$ cat src/rtl/aes_dec_pkg.sv
// Shared constants and FSM state type for the AES-128 inverse-cipher round controller.
package aes_dec_pkg;

   localparam int NUM_ROUNDS = 10;
   localparam int KEY_IDX_W  = 4;
   localparam int BLOCK_W    = 128;

   typedef enum logic [1:0] {
      IDLE = 2'd0,
      INIT = 2'd1,
      RUN  = 2'd2,
      DONE = 2'd3
   } dec_state_e;

endpackage

$ cat src/rtl/decrypt_round_ctrl.sv
// Sequences one AES-128 block through ten inverse-cipher rounds on an external
// registered round datapath, doing the initial AddRoundKey (key 10) locally.
module decrypt_round_ctrl
   import aes_dec_pkg::*;
#(
   parameter int DP_LAT = 1
) (
   input  logic           clk,
   input  logic           n_rst,
   input  logic           key_ready,
   input  logic           in_valid,
   output logic           in_ready,
   input  logic [127:0]   in_data,
   output logic           out_valid,
   input  logic           out_ready,
   output logic [127:0]   out_data,
   output logic [3:0]     key_addr,
   input  logic [127:0]   key_data,
   output logic [127:0]   dp_data,
   output logic [127:0]   dp_round_key,
   output logic           dp_last_round,
   input  logic [127:0]   dp_decrypted,
   output logic           busy
);

   localparam logic [2:0]           LAT      = 3'(DP_LAT);
   localparam logic [KEY_IDX_W-1:0] LAST_KEY = KEY_IDX_W'(NUM_ROUNDS);

   dec_state_e             fsm;
   logic [BLOCK_W-1:0]     state_q;
   logic [KEY_IDX_W-1:0]   rnd;
   logic [2:0]             wait_cnt;

   assign out_data     = state_q;
   assign dp_data      = state_q;
   assign dp_round_key = key_data;

   always_comb begin
      in_ready      = (fsm == IDLE) && key_ready;
      out_valid     = (fsm == DONE);
      busy          = (fsm != IDLE);
      dp_last_round = (fsm == RUN) && (rnd == '0);
      key_addr      = '0;
      if (fsm == INIT) begin
         key_addr = LAST_KEY;
      end else if (fsm == RUN) begin
         key_addr = rnd;
      end
   end

   always_ff @(posedge clk) begin
      if (n_rst) begin
         fsm      <= IDLE;
         state_q  <= '0;
         rnd      <= '0;
         wait_cnt <= '0;
      end else begin
         unique case (fsm)
            IDLE: begin
               if (in_valid && in_ready) begin
                  state_q <= in_data;
                  fsm     <= INIT;
               end
            end
            INIT: begin
               state_q  <= state_q ^ key_data;
               rnd      <= LAST_KEY - 4'd1;
               wait_cnt <= '0;
               fsm      <= RUN;
            end
            RUN: begin
               // datapath inputs stay put until the registered result has settled
               if (wait_cnt == LAT) begin
                  state_q  <= dp_decrypted;
                  wait_cnt <= '0;
                  if (rnd == '0) begin
                     fsm <= DONE;
                  end else begin
                     rnd <= rnd - 4'd1;
                  end
               end else begin
                  wait_cnt <= wait_cnt + 3'd1;
               end
            end
            DONE: begin
               if (out_ready) begin
                  rnd <= '0;
                  fsm <= IDLE;
               end
            end
            default: fsm <= IDLE;
         endcase
      end
   end

endmodule

$ cat config.mk
export PLATFORM = ihp-sg13g2
export DESIGN_NAME = decrypt_round_ctrl
export DESIGN_NICKNAME = d
export VERILOG_FILES = /design/src/rtl/aes_dec_pkg.sv /design/src/rtl/decrypt_round_ctrl.sv
export SDC_FILE = /design/constraint.sdc
export NUM_CORES = 1
export LEC_CHECK = 0
export BUFFER_PORTS_ARGS = -buffer_cell sg13g2_buf_4
export CORE_AREA = 18 18 248 251
export DETAILED_ROUTE_END_ITERATION = 10
export DIE_AREA = 0 0 266 269
export HOLD_SLACK_MARGIN = 0.05
export PLACE_DENSITY = 0.75
export SLEW_MARGIN = 20
export SYNTH_ARGS = -nofsm -noshare
export SYNTH_HDL_FRONTEND = slang
export SYNTH_SLANG_ARGS = --single-unit
$ cat constraint.sdc
create_clock -name clk -period 1.2 [get_ports clk]
set_input_delay 0.24 -clock clk [delete_from_list [all_inputs] [get_ports clk]]
set_output_delay 0.24 -clock clk [all_outputs]
set_load 0.005 [all_outputs]
* Word level (Yosys, flattened, before mapping) *
Cells that the tools add are included.

word-level totals
  flip-flop bits (word level) = 137
  input bits = 389
  logic and storage cells = 44

operators by class
  add/subtract/negate cells = 2
  eq/ne operators = 9
  muxes and demuxes = 16
  bitwise operators = 1
  reductions and logical operators = 12

operators by type and width
  cell                                                   count
  one-hot mux 128 bit (3 select lines)                   1
  2-to-1 mux 128 bit                                     2
  XOR 128 bit                                            1
  2-to-1 mux 4 bit                                       5
  one-hot mux 4 bit (3 select lines)                     1
  2-to-1 mux 2 bit                                       4
  inequality test 2 x 1 -> 1 bit, second input constant  4
  one-hot mux 2 bit (4 select lines)                     1
  AND reduction 4 bit                                    2
  one-hot mux 3 bit (2 select lines)                     1
  nonzero test 3 bit                                     2
  equality test 2 bit, second input constant             2
  zero test 4 bit                                        1
  nonzero test 2 bit                                     2
  subtractor 4 x 1 -> 4 bit, second input constant       1
  adder 3 x 1 -> 3 bit, second input constant            1
  equality test 3 x 1 -> 1 bit, second input constant    1
  logical AND 1 bit                                      3
  2-to-1 mux 3 bit                                       1
  AND reduction 3 bit                                    1
  equality test 2 x 1 -> 1 bit, second input constant    1
  zero test 2 bit                                        1
  inequality test 2 bit, second input constant           1

* Longest topological paths before layout *
Gate-level depths: netlist of the first run.

  word-level depth = 5
  mapped depth = 9
  depth with buffers taken out = 4

* Worst setup path after synthesis of the first run *
No wires, ideal clock.

  kind = reg2reg
  from = reg fsm[1]
  to = reg state_q[0] (netlist: dp_data[0])
  library setup time = 128 ps
  arrival time = 895 ps
  required time = 1072 ps
  setup slack = 177 ps
  cell stages (with the launch flop) = 10
  cells stage by stage = dfrbpq_1 > buf_8 > inv_4 > buf_8 > a221oi_1 > buf_2 > buf_16 > buf_16 > o21ai_1 > o21ai_1

between the ends
  cells in the longest elaborated chain, start to end = 5
  elaborated cells between the ends (all ways) = 10
  those cells by class = eq/ne (4); mux (1); reduce/logical (5)

RTL lines
  item                                      line                                                RTL
  start: declaration                        decrypt_round_ctrl.sv:29                            dec_state_e fsm;
  start signal: assignment                  decrypt_round_ctrl.sv:53                            fsm <= IDLE;
  start signal: assignment                  decrypt_round_ctrl.sv:62                            fsm <= INIT;
  start signal: assignment                  decrypt_round_ctrl.sv:69                            fsm <= RUN;
  zero test 2 bit                           decrypt_round_ctrl.sv:39, decrypt_round_ctrl.sv:58
  logical AND 1 bit                         decrypt_round_ctrl.sv:39                            in_ready = (fsm == IDLE) && key_ready;
  logical AND 1 bit                         decrypt_round_ctrl.sv:60                            if (in_valid && in_ready) begin
  inequality test 2 x 1 -> 1 bit (no line)  --
  AND reduction 3 bit (no line)             --
  end signal: assignment                    decrypt_round_ctrl.sv:61                            state_q <= in_data;
  end signal: assignment                    decrypt_round_ctrl.sv:66                            state_q <= state_q ^ key_data;
  end signal: assignment                    decrypt_round_ctrl.sv:74                            state_q <= dp_decrypted;
  end: declaration                          decrypt_round_ctrl.sv:30                            logic [BLOCK_W-1:0] state_q;

Several ways; a longest one is shown, not always the timed one.
A chain may end at the register's enable or synchronous reset.

* Final worst setup path of the first run *
  from = reg fsm[1]
  to = reg state_q[81] (netlist: dp_data[81])

The elaborated chain is that of the path after synthesis.

==> results of run 1 <==
cell families (layout without fill, tap and decap cells):
| logic type | Yosys count | count (layout) | share of synthesized area |
|---|---|---|---|
| simple gates | 300 | 300 | 0.143 |
| flops | 137 | 137 | 0.301 |
| other cells | 1 | 137 | 0.000326 |
| compound gates | 664 | 664 | 0.272 |
| mux | 128 | 128 | 0.104 |
| buf+inv | 400 | 1134 | 0.179 |
sequential cells by signal, indices dropped and copies added (netlist names):
name,flops
fsm,2
wait_cnt,3
rnd,4
dp_data,128
worst max-delay path, stage by stage, from the launching register on:
cell and delay, ns:
dfrbpq_2 0.20, buf_1 0.09, buf_8 0.08, nor2b_2 0.09
a221oi_1 0.17, buf_4 0.17, buf_8 0.08, buf_16 0.08
buf_2 0.08, o21ai_1 0.08, o21ai_1 0.07
worst max-delay path by stage:
stage | start | endpoint | slack (ns) | cells past startpoint
global placement | fsm[0]$_SDFFE_PP0P_ | dp_data[81]$_SDFFE_PP0P_ | -0.06 | 6
finish | fsm[1]$_SDFFE_PP0P_ | dp_data[81]$_SDFFE_PP0P_ | -0.12 | 10
global route | fsm[1]$_SDFFE_PP0P_ | key_addr[3] | -0.18 | 4
floorplan | fsm[1]$_SDFFE_PP0P_ | dp_data[0]$_SDFFE_PP0P_ | 0.18 | 9
CTS | fsm[0]$_SDFFE_PP0P_ | key_addr[3] | -0.13 | 4
detailed placement | key_ready | dp_data[46]$_SDFFE_PP0P_ | -0.32 | 9
area by class of cell:
cell class / instances / share of cell area
tie: 137 / 0.0270
sequential: 137 / 0.182
clock buffer: 49 / 0.0408
multi-input combinational: 1092 / 0.316
clock inverter: 9 / 0.00133
inverter: 5 / 0.00103
timing repair buffer: 1071 / 0.432
timing repair:
item                                   in CTS  in global routing
gates resized for setup                    53                 89
hold buffers                                2                  0
setup endpoints to repair                 131                138
setup buffers                              10                 27
endpoints found under the hold margin       4                  0
pin swaps                                  15                 53
metal layers:
metal   vias up  part of all wire
Metal1     7235                 -
Metal2     6850              0.52
Metal3      488              0.44
Metal4        4             0.040
Metal5        -          0.000098
metrics by stage:
| stage | cells | hold WS [ns] | cell area (um^2) | total power, uW | utilization |
|---|---|---|---|---|---|
| 6_report | 2500 | 0.102 | 36900 | 20100 | 0.697 |
| 5_1_grt | 2500 | 0.0733 | 36900 | 20800 | 0.697 |
| 4_1_cts | 2474 | 0.0532 | 35900 | 19700 | 0.678 |
| 3_5_place_dp | 2405 | 0.317 | 33800 | 13800 | 0.639 |
| 3_3_place_gp | 2402 | 0.316 | 33800 | 13700 | 0.638 |
| 2_1_floorplan | 1766 | 0.293 | 23300 | 10400 | - |
power groups by stage:
stage	Sequential (uW)	Combinational [uW]	Clock [uW]
floorplan	7420	3000	0
global placement	7730	5940	0
detailed placement	7750	6050	0
CTS	7700	6250	5730
global route	7780	7090	5960
finish	7710	6670	5680
layout by cell type (no fill, tap or decap), types with 6 or more instances in the layout:
cell type	synthesis	final
a21oi_1	393	383
a21oi_2	0	10
and2_1	8	6
buf_1	312	114
buf_16	11	41
buf_2	17	56
buf_4	28	795
buf_8	27	112
dfrbpq_1	137	135
inv_1	4	12
mux2_1	128	128
nand2b_1	132	131
nand3b_1	128	128
o21ai_1	264	264
or2_1	6	6
tiehi	1	137
==> qor.yml, run 1 <==
status: "finished with violations"
violations: "fanout limit, setup timing"
antenna_found_initial: 0
setup-violations-final: 136
syn-cell-area_mm2: 0.0223
maxCapViolCount: 0
gr-usage-metal3: 0.227
syn_avg_cell_area_um2: 13.7
ys_seq_area_frac: 0.301
routed_wl_mm: 82.0
coreArea_mm2: 0.0529
synth_common_cells: "a21oi_1, buf_1, o21ai_1, dfrbpq_1, nand2b_1"
drv_slew: 0
nFillCells: 2485
power_density_mw_per_mm2: 544
slew_headroom: 0.829
num_io_pins: 781
synth_seq_cells: 137
rows: 61
swShare: 0.244
grtUsagemetal4: 0.00532
worstPathArrival_ns: 1.54
grt.overflow.total: 0
die_h_um: 269
hold_class: "primary input to flop"
fin_nets: 2882
cts_tree: "built"
cts_max_path_buffers: 3
grt_use_total: 0.140
die_area_mm2: 0.0716
power_frac_seq: 0.385
firstDrtPassIters: 5
critical_path.endpoint_type: "flop"
period_share: 1.10
gp_congestion: 0.633
multi_input_area_mm2: 0.0116
yosysWarnings: 1
drive_gt1_frac: 0.411
synth_top_area_share: 0.301
gr-usage-metal2: 0.340
max_clock_freq_ghz: 0.760
rsz0062_at_grt: "true"
cts_buffers: 49
rr_startpoint: "fsm[1]$_SDFFE_PP0P_"
numClockSinks: 137
comb_power_share: 0.332
post_drt_via_cell_ratio: 5.83
wire_per_inst_um: 32.8
rr_worst_depth: 10
r2r_end: "dp_data[81]$_SDFFE_PP0P_"
start_kind: "flop"
skew_ns: 0.00635
n_antenna_cell: 0
syn_to_final_growth_pct: 65.4
metal3_length_mm: 36.2
num_vias: 14577
grt_pass1_vias: 14646
clk_latency_ns: 0.37
netlist_instances: 1630
switchingPower_uw: 4890
tns_ns: -7.09
min-delay-start: "n_rst"
root_buffer: "buf_8"
p_leak_uw: 1.41
hold_violations: 0
whs_endpoint: "fsm[1]$_SDFFE_PP0P_"
p_int_uw: 15200
pre_cts_ws_ns: -0.321
htree_levels: 5
io_buffers: 780
grt.busiest_layer: "Metal2"
yosys.area.top_type: "dfrbpq_1"
drc: 0
seq_area_mm2: 0.00672
hpwl_mm: 69.4
die_w_um: 266
drt-metal2-wl_mm: 42.6
fanout_violations: 1
clk_pin_slew_ns: 0.03
setup_slack_ns: -0.115
crit_required_ns: 1.42
critPathKind: "flop to flop"
wl_metal4_mm: 3.25
fin_crit_ns: 1.32
start_util: 0.421
critPathMaxFanout: 8
p_clk_frac: 0.283
ir_drop_uv: 13000
drt_iter0_markers: 959
yosys.cell_count.top_type: "a21oi_1"
antenna_left: 0
min_path_cells: 3
synth_area_leaders: "dfrbpq_1, a21oi_1, o21ai_1, mux2_1, buf_1"
r2r_slack_ns: -0.12
grt_pass1_wl_mm: 116
tightest_slew_ns: 0.429
grt_max_degree: 17
taps: 0
ys.flop_type: "dfrbpq_1"
yosys.cell_types.count: 28
No activity file was read; power rests on OpenSTA's default activity.
==> run 2: changes to the inputs <==
--- a/config.mk
+++ b/config.mk
@@ -10,7 +10,7 @@
 export DETAILED_ROUTE_END_ITERATION = 10
 export DIE_AREA = 0 0 266 269
 export HOLD_SLACK_MARGIN = 0.05
-export PLACE_DENSITY = 0.75
+export PLACE_DENSITY = 0.82
 export SLEW_MARGIN = 20
 export SYNTH_ARGS = -nofsm -noshare
 export SYNTH_HDL_FRONTEND = slang
==> run 2 against run 1 <==
  * The run still ends with fanout limit, setup timing unresolved
  * Flip-flop and latch count did not move
  * Clock skew rose by 0.0036 ns
  * Sequential power barely moved
  * Critical path depth fell by 7
  * Total power fell by 0.14%
  * Largest cell class unchanged
  * Sequential share of layout area fell by 0.062 points
  * Worst hold slack improved by 0.056 ns
  * Maximum frequency barely moved
  * Cell area rose by 0.34%
  * Non-clock buffer count rose by 6
  * Highest routed layer unchanged
  * Global-route usage barely moved
==> qor.yml, run 2 (synthesis results as in run 1) <==
slew_headroom: 0.840
setup_slack_ns: -0.116
syn_to_final_growth_pct: 66.0
crit_slowest_cell: "dfrbpq_1"
grt.overflow.total: 0
fin_nets: 2888
start_util: 0.421
rsz0062_at_grt: "true"
multi_input_area_mm2: 0.0118
antenna_left: 0
io_buffers: 780
drt_iter0_markers: 1005
clk_latency_ns: 0.37
total_power_uw: 20000
drive_gt1_frac: 0.420
hold_class: "primary input to flop"
largest_reg_flops: 128
grt_use_total: 0.140
cts_tree: "built"
power_density_mw_per_mm2: 542
hold_violations: 0
fanout_violations: 1
cp_cell_sequence: "nor4_1, and2_1, buf_8"
worstPathArrival_ns: 1.08
max_clock_freq_ghz: 0.760
p_leak_uw: 1.43
final_area_mm2: 0.0370
seq_area_mm2: 0.00672
root_buffer: "buf_8"
layout_common_cells: "buf_4, a21oi_1, o21ai_1, tiehi, dfrbpq_1"
die_h_um: 269
rows: 61
firstDrtPassIters: 5
skew_ns: 0.00999
die_area_mm2: 0.0716
n_antenna_cell: 0
ir_drop_uv: 11300
critPathMaxFanout: 6
max_stage_delay_ns: 0.23
setup-violations-final: 79
coreArea_mm2: 0.0529
numClockSinks: 137
maxCapViolCount: 0
cts_buffers: 49
critPathTopFamily: "simple AND/OR/NAND/NOR gates"
clk_pin_slew_ns: 0.03
start_kind: "flop"
critPathKind: "flop to output pin"
critical_path_buf_inv_count: 1
hpwl_mm: 68.4
fin_crit_ns: 1.32
routed_wl_mm: 81.7
taps: 0
grt_max_degree: 17
wire_per_inst_um: 32.6
grt_pass1_wl_mm: 116
critical_path.endpoint_type: "output pin"
htree_levels: 5
fin_util: 0.699
tns_ns: -2.13
nFillCells: 2383
cts_max_path_buffers: 3
post_drt_via_cell_ratio: 5.89
crit_required_ns: 0.96
drc: 0
num_vias: 14754
antenna_found_initial: 0
gp_congestion: 0.640
grt_pass1_vias: 14653
drv_slew: 0
violations: "fanout limit, setup timing"
num_io_pins: 781
tightest_slew_ns: 0.402
die_w_um: 266
status: "finished with violations"
place_area_mm2: 0.0337
period_share: 1.10
final_common_cell: "buf_4"
## run 2: routing by layer
layer,global-route usage,vias up,wire length (um)
Metal2,0.346,6841,41600
Metal4,0.00603,4,4390
Metal3,0.221,671,35600
Metal5,0,-,30
Metal1,-,7238,-
## run 2: path summary, 6_finish.rpt
kind                            startpoint                        to  slack [ns]  cells after the start
setup / recovery       rnd[0]$_SDFFE_PP0P_             dp_last_round       -0.12                      3
hold / removal                       n_rst  wait_cnt[2]$_SDFFE_PP0P_        0.16                      3
setup reg to reg       fsm[0]$_SDFFE_PP0P_  dp_data[62]$_SDFFE_PP0P_       -0.07                     10
hold reg to reg   dp_data[54]$_SDFFE_PP0P_  dp_data[54]$_SDFFE_PP0P_        0.33                      2
## run 2: layout make-up
class,instances,area share
flip-flops and latches,137,0.182
multi-input cells,1092,0.319
inverters,5,0.000883
tie cells,137,0.0269
clock buffers,49,0.0407
clock inverters,9,0.00132
repair buffers,1077,0.430
## run 2: through the flow
step,hold WS [ns],setup slack (ns),cells
after floorplan,0.293,0.177,1766
after global placement,0.312,-0.0394,2417
after detailed placement,0.321,-0.146,2422
after CTS,0.125,-0.122,2500
after global routing,0.130,-0.189,2506
final,0.158,-0.116,2506
## run 2: worst register-to-register path: stages (launching register included)
cell and delay [ns]:
dfrbpq_2 0.21, buf_2 0.10, buf_2 0.10, nand2b_1 0.08, buf_4 0.09, buf_8 0.09
buf_8 0.09, buf_1 0.09, a21oi_2 0.08, o21ai_1 0.10, o21ai_1 0.08
## run 2: what timing repair did
| action | 4_1_cts | 5_1_grt |
|---|---|---|
| setup buffers | 19 | 12 |
| hold endpoints to repair | 1 | 0 |
| gates resized for setup | 78 | 112 |
| pin swaps | 71 | 45 |
| hold buffers | 1 | 0 |
| setup endpoints to repair | 73 | 138 |
## run 2: report_power, final
group / total, uW / internal (uW) / switching, uW
sequential: 7690 / 7080 / 607
combinational: 6660 / 4080 / 2580
clock: 5680 / 3970 / 1710
total: 20000 / 15100 / 4890
==> run 3: changes to the inputs <==
==> constraint.sdc (replaced) <==
create_clock -name clk -period 1.42 [get_ports clk]
set_input_delay 0.284 -clock clk [delete_from_list [all_inputs] [get_ports clk]]
set_output_delay 0.284 -clock clk [all_outputs]
set_load 0.005 [all_outputs]
==> run 3 against run 2 <==
  * The flow finishes with violations (fanout limit)
  * Flip-flop and latch count stayed put
  * Final cell count is 1.9% lower
  * Worst setup slack better by 0.19 ns
  * Critical endpoint is now dp_data[11]$_SDFFE_PP0P_
  * Largest power group unchanged
==> qor.yml, run 3 (synthesis results as in run 1) <==
antenna_found_initial: 0
cp-endpoint: "dp_data[11]$_SDFFE_PP0P_"
layout_common_cells: "buf_4, a21oi_1, o21ai_1, buf_1, tiehi"
num_vias: 14352
ir_drop_uv: 11200
routed_wl_mm: 79.5
status: "finished with violations"
r2r_slack_ns: 0.08
crit_required_ns: 1.64
rows: 61
r2r_end: "dp_data[11]$_SDFFE_PP0P_"
period_share: 0.946
violations: "fanout limit"
skew_ns: 0.00467
rsz0062_at_grt: "false"
critical_path.endpoint_type: "flop"
antenna_left: 0
largest_reg_flops: 128
grt.overflow.total: 0
hold_class: "primary input to flop"
fin_nets: 2841
slew_headroom: 0.838
taps: 0
root_buffer: "buf_8"
power_frac_seq: 0.401
clk_latency_ns: 0.37
coreArea_mm2: 0.0529
cts_tree: "built"
die_h_um: 269
fin_crit_ns: 1.34
cts_buffers: 49
drc: 0
power_density_mw_per_mm2: 470
clk_pin_slew_ns: 0.03
hpwl_mm: 69.1
start_kind: "flop"
grt_use_total: 0.139
gp_congestion: 0.634
swShare: 0.246
n_antenna_cell: 0
fanout_violations: 1
setup_slack_ns: 0.0760
critPathKind: "flop to flop"
grt_pass1_wl_mm: 114
num_io_pins: 781
p_int_uw: 12200
syn_to_final_growth_pct: 54.7
firstDrtPassIters: 5
multi_input_area_mm2: 0.0116
start_util: 0.421
final_common_cell: "buf_4"
cts_max_path_buffers: 3
rr_worst_depth: 8
hold_violations: 0
maxCapViolCount: 0
tightest_slew_ns: 0.407
post_drt_via_cell_ratio: 5.84
die_w_um: 266
total_power_uw: 16200
drive_gt1_frac: 0.373
die_area_mm2: 0.0716
cp-startpoint: "fsm[1]$_SDFFE_PP0P_"
critPathMaxFanout: 8
grt_pass1_vias: 14359
holdWs_ns: 0.111
drv_slew: 0
tns_ns: 0
drt_iter0_markers: 931
numClockSinks: 137
wire_per_inst_um: 32.3
comb_power_share: 0.301
pre_cts_ws_ns: -0.0960
htree_levels: 5
switchingPower_uw: 3980
nFillCells: 2672
p_clk_frac: 0.297
grt_max_degree: 17
p_leak_uw: 1.49
seq_area_mm2: 0.00672
max_clock_freq_ghz: 0.744
rr_startpoint: "fsm[1]$_SDFFE_PP0P_"
setup-violations-final: 0
worstPathArrival_ns: 1.57
io_buffers: 780
[run 3: cell count changes in the layout (fill, tap and decap cells not counted), sizes merged]
| cell | before | now |
|---|---|---|
| buf | 1125 | 1077 |
| dlygate4sd3 | 1 | 2 |
[run 3: routing by layer]
| metal | vias to the layer above | GRT usage | wire length [um] |
|---|---|---|---|
| Metal5 | - | 0 | 24 |
| Metal1 | 7128 | - | - |
| Metal3 | 510 | 0.223 | 35500 |
| Metal2 | 6711 | 0.337 | 40700 |
| Metal4 | 3 | 0.00432 | 3260 |
[run 3: worst min-delay path by stage]
stage	endpoint	start	depth (start not counted)
after floorplan	dp_data[64]$_SDFFE_PP0P_	dp_data[64]$_SDFFE_PP0P_	2
after global placement	dp_data[109]$_SDFFE_PP0P_	dp_data[109]$_SDFFE_PP0P_	2
after detailed placement	dp_data[85]$_SDFFE_PP0P_	dp_data[85]$_SDFFE_PP0P_	2
after CTS	fsm[1]$_SDFFE_PP0P_	out_ready	2
after global routing	fsm[1]$_SDFFE_PP0P_	out_ready	2
final	fsm[1]$_SDFFE_PP0P_	out_ready	2
[run 3: cell type report]
type / instances / share of cell area
multi-input cells: 1092 / 0.336
inverters: 5 / 0.000948
tie cells: 137 / 0.0288
flip-flops and latches: 137 / 0.195
clock inverters: 9 / 0.00142
clock buffers: 49 / 0.0436
repair buffers: 1030 / 0.394
[run 3: stage by stage]
step | cell area (um^2) | util | cells
floorplan | 23300 | - | 1766
global placement | 32800 | 0.620 | 2395
detailed placement | 32800 | 0.621 | 2399
CTS | 34400 | 0.651 | 2459
global route | 34500 | 0.651 | 2459
finish | 34500 | 0.651 | 2459
[run 3: worst max-delay path, stage by stage, from the launching register on]
cell and delay [ns]:
dfrbpq_2 0.23, nor2b_2 0.12, a221oi_1 0.21, buf_8 0.15, buf_8 0.09, buf_2 0.09
buf_2 0.14, o21ai_1 0.11, o21ai_1 0.06
[run 3: repair_timing]
action                                  CTS  global route
hold buffers                              2             0
endpoints found under the hold margin     2             0
cloned                                    0             0
setup buffers                             0             0
gates resized for setup                   6             5
endpoints found under the setup margin    5            17
pin swaps                                 0             0
[run 3: power groups by stage]
stage / Sequential, uW / Clock, uW / Combinational (uW)
finish: 6500 / 4810 / 4880
global route: 6570 / 5060 / 5230
CTS: 6500 / 4850 / 4860
detailed placement: 6530 / 0 / 4830
global placement: 6520 / 0 / 4700
floorplan: 6270 / 0 / 2540
